## config.mk

```make
export PLATFORM = asap7
export DESIGN_NAME = va_stage
export DESIGN_NICKNAME = d
export VERILOG_FILES = /design/src/rtl/router_pkg.sv /design/src/rtl/credit_counter.sv /design/src/rtl/va_stage.sv
export SDC_FILE = /design/constraint.sdc
export NUM_CORES = 1
export LEC_CHECK = 0
export ABC_AREA = 1
export BUFFER_PORTS_ARGS = -buffer_cell BUFx2_ASAP7_75t_R
export CORE_MARGIN = 1.5
export CORE_UTILIZATION = 30
export CORNER = WC
export DETAILED_ROUTE_END_ITERATION = 12
export HOLD_SLACK_MARGIN = 6.0
export SETUP_SLACK_MARGIN = 2.0
export SYNTH_ARGS = -nofsm -noshare
export SYNTH_HDL_FRONTEND = slang
export SYNTH_SLANG_ARGS = --single-unit
export TNS_END_PERCENT = 5
```

## constraint.sdc

```tcl
# times in ps, capacitances in fF
create_clock -name clk -period 630 [get_ports clk]
set_clock_uncertainty 15 [all_clocks]
set_input_delay 126 -clock clk [delete_from_list [all_inputs] [get_ports clk]]
set_output_delay 126 -clock clk [all_outputs]
set_load 2 [all_outputs]
```

## src/rtl/router_pkg.sv

```systemverilog
// Shared router definitions: flit geometry, direction codes and the link-index mapping.
package router_pkg;

    localparam int FLIT_SIZE = 82;
    localparam int ROUTE_LEN = 3;
    localparam int VALID_BIT = 81;
    localparam int NUM_LINKS = 6;

    localparam logic [ROUTE_LEN-1:0] DIR_INJECT = 3'd0;
    localparam logic [ROUTE_LEN-1:0] DIR_XPOS   = 3'd1;
    localparam logic [ROUTE_LEN-1:0] DIR_YPOS   = 3'd2;
    localparam logic [ROUTE_LEN-1:0] DIR_ZPOS   = 3'd3;
    localparam logic [ROUTE_LEN-1:0] DIR_XNEG   = 3'd4;
    localparam logic [ROUTE_LEN-1:0] DIR_YNEG   = 3'd5;
    localparam logic [ROUTE_LEN-1:0] DIR_ZNEG   = 3'd6;
    localparam logic [ROUTE_LEN-1:0] DIR_EJECT  = 3'd7;

    typedef struct packed {
        logic [FLIT_SIZE-1:0] flit;
        logic [ROUTE_LEN-1:0] route;
    } hold_t;

    // Link directions 1..6 map to credit index 0..5; INJECT/EJECT land outside that range.
    function automatic logic [ROUTE_LEN-1:0] dir_to_link(input logic [ROUTE_LEN-1:0] dir);
        return dir - 3'd1;
    endfunction

endpackage

```

## src/rtl/credit_counter.sv

```systemverilog
// Per-link downstream credit counter; saturates at CREDIT_MAX and flags an extra return.
module credit_counter #(
    parameter int CREDIT_MAX = 16,
    parameter int CREDIT_W   = 5
) (
    input  logic clk,
    input  logic rst,
    input  logic dec,
    input  logic inc,
    output logic avail,
    output logic overflow
);

    logic [CREDIT_W-1:0] cnt_q, cnt_d;

    always_comb begin
        cnt_d    = cnt_q;
        overflow = 1'b0;
        unique case ({inc, dec})
            2'b10: begin
                if (cnt_q == CREDIT_W'(CREDIT_MAX)) overflow = 1'b1;
                else                                 cnt_d    = cnt_q + CREDIT_W'(1);
            end
            2'b01: if (cnt_q != '0) cnt_d = cnt_q - CREDIT_W'(1);
            default: cnt_d = cnt_q;
        endcase
    end

    always_ff @(posedge clk) begin
        if (rst) cnt_q <= CREDIT_W'(CREDIT_MAX);
        else     cnt_q <= cnt_d;
    end

    assign avail = (cnt_q != '0);

endmodule

```

## src/rtl/va_stage.sv

```systemverilog
// Per-input VC allocation stage: one holding register, credit-gated request to the switch allocator.
// Optional VA_STAGE_PERF_EN adds forwarded-flit and stall-cycle counters.
module va_stage
    import router_pkg::*;
#(
    parameter int CREDIT_MAX = 16,
    parameter int CREDIT_W   = 5
) (
    input  logic                 clk,
    input  logic                 rst,
    input  logic [FLIT_SIZE-1:0] flit_in,
    input  logic                 flit_in_valid,
    input  logic [ROUTE_LEN-1:0] route_in,
    output logic                 stall,
    output logic [FLIT_SIZE-1:0] flit_out,
    output logic [ROUTE_LEN-1:0] route_out,
    output logic                 flit_out_valid,
    input  logic                 sa_grant,
    input  logic [NUM_LINKS-1:0] credit_return,
    output logic [NUM_LINKS-1:0] credit_avail,
    output logic [1:0]           err_sticky
`ifdef VA_STAGE_PERF_EN
    ,
    output logic [31:0]          perf_fwd_cnt,
    output logic [31:0]          perf_stall_cnt
`endif
);

    logic                 hold_valid_q, hold_valid_d;
    hold_t                hold_q, hold_d;
    logic [1:0]           err_q, err_d;
    logic [NUM_LINKS-1:0] link_sel, dec, ovf;
    logic                 ok, rel, accept, illegal;

    always_comb begin
        // EJECT and INJECT shift the one-hot past the top, so they never touch a counter.
        link_sel       = NUM_LINKS'(1) << dir_to_link(hold_q.route);
        ok             = (hold_q.route == DIR_EJECT) || (|(link_sel & credit_avail));
        flit_out_valid = hold_valid_q & ok;
        rel            = flit_out_valid & sa_grant;
        dec            = rel ? link_sel : '0;
        // Holding off upstream during reset keeps its flit from being consumed and lost.
        stall          = rst | (hold_valid_q & ~rel);
        accept         = flit_in_valid & ~stall;
        illegal        = accept & (route_in == DIR_INJECT);

        hold_valid_d = hold_valid_q & ~rel;
        hold_d       = hold_q;
        if (accept && !illegal) begin
            hold_valid_d = 1'b1;
            hold_d       = '{flit: flit_in, route: route_in};
        end
        err_d = err_q | {illegal, |ovf};
    end

    always_ff @(posedge clk) begin
        if (rst) begin
            hold_valid_q <= 1'b0;
            hold_q       <= '0;
            err_q        <= '0;
        end else begin
            hold_valid_q <= hold_valid_d;
            hold_q       <= hold_d;
            err_q        <= err_d;
        end
    end

    for (genvar i = 0; i < NUM_LINKS; i++) begin : g_link
        credit_counter #(
            .CREDIT_MAX(CREDIT_MAX),
            .CREDIT_W  (CREDIT_W)
        ) u_cc (
            .clk     (clk),
            .rst     (rst),
            .dec     (dec[i]),
            .inc     (credit_return[i]),
            .avail   (credit_avail[i]),
            .overflow(ovf[i])
        );
    end

    assign flit_out   = hold_q.flit;
    assign route_out  = hold_q.route;
    assign err_sticky = err_q;

`ifdef VA_STAGE_PERF_EN
    logic [31:0] perf_fwd_q, perf_fwd_d, perf_stall_q, perf_stall_d;

    always_comb begin
        perf_fwd_d   = perf_fwd_q + {31'd0, rel};
        perf_stall_d = perf_stall_q + {31'd0, stall};
    end

    always_ff @(posedge clk) begin
        if (rst) begin
            perf_fwd_q   <= '0;
            perf_stall_q <= '0;
        end else begin
            perf_fwd_q   <= perf_fwd_d;
            perf_stall_q <= perf_stall_d;
        end
    end

    assign perf_fwd_cnt   = perf_fwd_q;
    assign perf_stall_cnt = perf_stall_q;
`endif

endmodule

```

; ---- Word-level counts from Yosys, hierarchy flattened
; Index checks and enable logic that the tools add are counted.
[classes]
bitwise_logic = 10
n_reduce_logical = 24
addsub = 13
n_shift = 1
muxes = 32
n_eq_ne = 31
[ops]
columns = op, n
row1 = two-way mux 5 bit, 12
row2 = one-hot mux 5 bit (2 select lines), 6
row3 = "adder 5 x 1 -> 5 bit, second input constant", 6
row4 = "== test 5 bit, second input constant", 6
row5 = nonzero test 5 bit, 6
row6 = "subtractor 5 x 1 -> 5 bit, second input constant", 6
row7 = AND reduction 3 bit, 6
row8 = two-way mux 1 bit, 13
row9 = "== test 2 x 1 -> 1 bit, second input constant", 6
row10 = "== test 2 bit, second input constant", 6
row11 = "inequality test 2 x 1 -> 1 bit, second input constant", 6
row12 = "inequality test 2 bit, second input constant", 6
row13 = nonzero test 2 bit, 6
row14 = OR reduction 6 bit, 2
row15 = AND 6 bit, 1
row16 = two-way mux 6 bit, 1
row17 = "left shift 1 x 3 -> 6 bit, first input constant", 1
row18 = AND 1 bit, 5
row19 = "== test 3 bit, second input constant", 1
row20 = zero test 3 bit, 1
row21 = "subtractor 3 x 1 -> 3 bit, second input constant", 1
row22 = NOT 1 bit, 2
row23 = bitwise OR 2 bit, 1
row24 = logical AND 1 bit, 1
row25 = other kinds (3), 3
[word_totals]
out_inout_bits = 95
regBits = 118
inputBits = 95

; ---- Logic depth before layout (Yosys ltp)
[logic_depth]
word_depth = 16
ltp_mapped = 19

; ---- Hierarchy
; From an unflattened synthesis, not the netlist that was laid out.
[unflattened]
cells_unflattened = 818
area_unflattened_um2 = 109.962
[by_module_without_submodules]
columns = mod, seq_area_each_um2, area_each_um2, cells_per_inst, instances
row1 = va_stage, 25.661, 74.008, 536, 1
row2 = credit_counter, 1.458, 5.992, 47, 6

; ---- Worst setup path after synthesis
; No wires, ideal clock.
[synth_timing]
path_type = register to register
startpoint = register hold_q, in the netlist route_out[1]
endpoint = register g_link[4].u_cc.cnt_q[3]
period_less_slack_ps = 706.5
path_stages_with_launch = 19
path_buffers = 2
setup_time_ps = 30.0
arrival_ps = 661.5
path_slack_ps = -76.5
cell_sequence = DFFHQNx1 BUFx12f INVx6 NAND3x2 INVx3 OAI21x1 NAND2x1 NOR2x1 AOI21x1 NAND2x2 BUFx6f NOR3x1 FAx1 INVx1 FAx1 AND3x1 OAI21x1 AND2x2 NOR2x1
[synth_via]
elab_chain_len = 11
[synth_rtl]
columns = item, line_no
row1 = start: declaration, va_stage.sv:30  ; hold_t hold_q, hold_d;
row2 = start signal: assignment, va_stage.sv:63  ; hold_q <= hold_d;
row3 = subtractor 3 x 1 -> 3 bit, router_pkg.sv:25  ; return dir - 3'd1;
row4 = left shift 1 x 3 -> 6 bit, va_stage.sv:37  ; link_sel = NUM_LINKS'(1) << dir_to_link(hold_q.route);
row5 = AND 6 bit, va_stage.sv:38  ; ok = (hold_q.route == DIR_EJECT) || (|(link_sel & credit_avail));
row6 = OR reduction 6 bit, va_stage.sv:38
row7 = logical OR 1 bit *, va_stage.sv:38
row8 = AND 1 bit *, va_stage.sv:39  ; flit_out_valid = hold_valid_q & ok;
row9 = via flit_out_valid, va_stage.sv:17  ; output logic flit_out_valid,
row10 = AND 1 bit *, va_stage.sv:40  ; rel = flit_out_valid & sa_grant;
row11 = two-way mux 6 bit *, va_stage.sv:41  ; dec = rel ? link_sel : '0;
row12 = == test 2 x 1 -> 1 bit or == test 2 bit (tied branches), credit_counter.sv:19  ; unique case ({inc, dec})
row13 = inequality test 2 x 1 -> 1 bit (no source line) (tied with other cells), n/a
row14 = AND reduction 3 bit (no source line), n/a
row15 = end signal: assignment, credit_counter.sv:30  ; if (rst) cnt_q <= CREDIT_W'(CREDIT_MAX);
row16 = end signal: assignment, credit_counter.sv:31  ; else cnt_q <= cnt_d;
row17 = end: declaration, credit_counter.sv:14  ; logic [CREDIT_W-1:0] cnt_q, cnt_d;
; Mark *: on every way through the listed nets, which the timed path passes. The rest lies on a longest branch.
; A chain may end at the register's enable or synchronous reset.

; ---- Worst setup path after layout
[layout_timing]
startpoint = register hold_q, in the netlist route_out[2]
endpoint = register g_link[0].u_cc.cnt_q[3]
[layout_via]
elab_chain_len = 11
[layout_rtl]
columns = item, line_no
row1 = subtractor 3 x 1 -> 3 bit, router_pkg.sv:25
row2 = left shift 1 x 3 -> 6 bit, va_stage.sv:37
row3 = AND 6 bit, va_stage.sv:38
row4 = OR reduction 6 bit, va_stage.sv:38
row5 = logical OR 1 bit, va_stage.sv:38
row6 = AND 1 bit, va_stage.sv:39
row7 = AND 1 bit, va_stage.sv:40
row8 = two-way mux 6 bit *, va_stage.sv:41
row9 = == test 2 x 1 -> 1 bit or == test 2 bit (tied branches), credit_counter.sv:19
row10 = inequality test 2 x 1 -> 1 bit (no source line) (tied with other cells), n/a
row11 = AND reduction 3 bit (no source line), n/a
row12 = end signal: assignment, credit_counter.sv:30
row13 = end signal: assignment, credit_counter.sv:31
row14 = end: declaration, credit_counter.sv:14
; Every way passes the cells marked *; elsewhere a longest branch is shown, timed or not.

==> impl_results.md <==
* Max transition margin at 0.3306
* Tmin final at 660.8 ps
* P per Cell Area at roughly 5200 nW/µm²
* Total core area at 342.0 µm²
* Critical path class: flip-flop to flip-flop
* GRT Util Overall at 0.06181
* Crit path DAT at between 700 and 800 ps
* Post-Syn Area per Cell at 0.1257 µm²
* Failing checks: setup timing
* Xor-xnor portion of the synthesized cell area at 0.003072
* Complex-gate fraction of the synthesized area at 0.1899
* Origin of the critical flop-to-flop path: route_out[2]
* Clock buffer depth at 2
* Post-synth cell types at 34
* Hold slack at ~21 ps
* Antenna-violating nets left at 0
* Remaining DRCs at 0
* Global-route wire length before repair at roughly 3600 µm
* Post-DP Area at 124.9 µm²
* Reg-to-reg endpoint: g_link[0].u_cc.cnt_q[3]
* CTS tree: built
* Iteration-0 DRC Markers at 63
* Setup violators final at 13
* Adder-Cell Fraction of Synth Area at 0.02346
* CP Capture Type: flip-flop
* Fmax at 1513 MHz
* Detailed Route WL at 2259 µm
* Placement row count at 68
* Hold Path Stages at 3
* Max-slew violation count at 0
* WHS Endpoint: flit_out[38]
* Sequential share of the synthesized area at 0.3295
* Final Cell Area at 133.9 µm²
* Ports at between 150 and 200
* DPL Wire Length at 1812 µm
* WL M2 at 841 µm
* Worst slew pin tran at approximately 210 ps
* Worst path required time at 716 ps
* Final worst-path cycle share at 1.049
* Async set or reset register ratio after synthesis at 0
* R2R Setup Slk at -31 ps
* Routed via count at 7189
* Total CTS buffers at 17
* M3 wire len at 986 µm
* Area grow syn2layout at 28.26%
* Max cap viols at 0
* Placer Congestion at around 0.56
* Final Hold Vio Count at 0
* Unrepaired setup endpoints after global routing: true
* Mapped Area at 104.4 µm²
* Routed wl M4 at 268 µm
* Share of cells above drive strength 1 at 0.4395
* Largest family of logic cells by synthesized area: simple AND/OR/NAND/NOR gates
* Setup TNS at -238.6 ps
* Ant diodes at 0
* Vias per Instance at about 5.7
* Final Net Count at 1211
* Die area at roughly 470 µm²
* H-tree depth at 4
* Outcome: finished, violations left
* Starting Density at 0.3053
* Port Buf Inserts at 189
* Vias in the first global route at 7341
* R2R cell count at 18
* Die width at between 20 and 25 µm
* Cell count after synthesis at slightly above 800
* Top_reg_cell synth: DFFHQNx1
* CP max FO at 5
* Clock transition at path regs at between 20 and 25 ps
* PnR worst setup slack at -30.77 ps
* Die Y at 21.66 µm
* Mapped Nets at 938
* Worst vdd ir at around 0.0015 V
* Pleak at 1726 nW
* Clk Tree Root Cell: BUFx4
* Drt wl/cell at roughly 1.8 µm
* Largest net degree at the start of global routing at between 40 and 50
* DR pass1 iterations at 4
* Clock insertion delay at the later pin of the skew report at 124 ps
* Yosys reg bits at 118
* Total global routing overflow at 0
* Critical path launch point type: flip-flop
* Warnings from Yosys at 1
* Hold Path Class: input pin to flip-flop
* Number of sinks on the clock net at 118
* Hold wc startpoint: flit_in[38]
* Simple-gate share of the synthesized area at 0.3450
## placed cells by master, fill, tap and decap left out, drive strengths merged
cell type  Yosys  routed
AND3          10      10
OAI21        122     122
FA            12      12
NOR3          14      14
INV          146     150
BUF           41     321
AND2         100     100
AOI21         36      36
OR3            7       7
AOI211         1       1
DFFHQN       118     118
XOR2           2       2
NAND3         12      12
NAND2         73      73
AO21          14      14
NOR2         121     121
OR2            2       2
## sequential cells by signal, summed over array words and instances (netlist names)
register	count
err_sticky	2
g_link.u_cc.cnt_q	30
route_out	3
hold_valid_q	1
flit_out	82
## cells in the mapped netlist, drive strengths merged (10+ instances only)
master / n / area [µm²]
AND2: 100 / 10.15
AND3: 10 / 1.137
AO21: 14 / 1.225
AOI21: 36 / 4.199
BUF: 41 / 4.709
DFFHQN: 118 / 34.41
FA: 12 / 2.449
INV: 146 / 6.678
NAND2: 73 / 6.561
NAND3: 12 / 2.318
NOR2: 121 / 12.57
NOR3: 14 / 2.508
OAI21: 122 / 14.23
## stage by stage
| step | util | instances | setup slack [ps] | power [mW] |
|---|---|---|---|---|
| 2_1_floorplan | - | 831 | -55.68 | 0.4353 |
| 3_3_place_gp | 0.3651 | 1194 | -2.903 | 0.4909 |
| 3_5_place_dp | 0.3651 | 1194 | -7.253 | 0.4909 |
| 4_1_cts | 0.3850 | 1240 | -29.49 | 0.7032 |
| 5_1_grt | 0.3916 | 1251 | -60.00 | 0.7283 |
| 6_report | 0.3916 | 1251 | -30.77 | 0.6983 |
## report_power, final
group	switching, mW	leakage [nW]	internal, mW	total, mW
clock	0.0740	111	0.134	0.209
combinational	0.148	1290	0.115	0.264
sequential	0.0132	323	0.212	0.226
## worst max-delay path by stage
stage	end	slack, ps	depth (start not counted)	start
4_1_cts	stall	-29	12	route_out[0]
3_3_place_gp	g_link[2].u_cc.cnt_q[3]	-3	17	route_out[2]
6_report	g_link[0].u_cc.cnt_q[3]	-31	18	route_out[2]
5_1_grt	g_link[0].u_cc.cnt_q[3]	-60	18	route_out[2]
2_1_floorplan	g_link[4].u_cc.cnt_q[3]	-56	18	route_out[1]
3_5_place_dp	g_link[2].u_cc.cnt_q[3]	-7	17	route_out[2]
## routing by layer
layer / vias to the layer above / track usage / part of all wire
M7: - / 0 / 0
M6: 0 / 0 / 0
M5: 0 / 0.03226 / 0.072
M4: 117 / 0.04085 / 0.12
M3: 320 / 0.1086 / 0.44
M2: 3708 / 0.1252 / 0.37
M1: 3044 / - / -
## critical path: stages, from the launching register on
cell and delay [ps]:
DFFHQNx1 79, BUFx6f 37, INVx8 15, BUFx6f 26
NAND3x2 25, AOI21x1 22, NOR3x1 26, AOI21x1 29
NAND2x2 23, BUFx3 31, BUFx6f 32, NOR3x2 24
FAx1 44, INVx1 36, FAx1 46, AND3x1 49
OAI21x1 20, AND2x2 38, NOR2x1 15
## cells by family after synthesis
kind of cell               count (synthesis)
buffers and inverters                    187
xor gates and xnor gates                   2
and+or+nand+nor                          339
DFF                                      118
AOI/OAI and AO/OA                        173
adders and majority gates                 12
## cell type report
class | instances | area [µm²]
clock buffers | 26 | 5.176
clock inverters | 4 | 0.2916
fillers | 1763 | 208.1
inverters | 146 | 6.721
multi-input cells | 526 | 59.68
flip-flops and latches | 118 | 34.41
well taps | 136 | 3.966
repair buffers | 295 | 23.69
## repair_timing
action,in CTS,in global routing
endpoints found under the setup margin,8,94
resized for setup,3,29
pin swaps,15,26
hold endpoints to repair,0,0
hold buffers,0,0
setup buffers,17,11
Note: power is estimated with default switching activity, not from simulation.
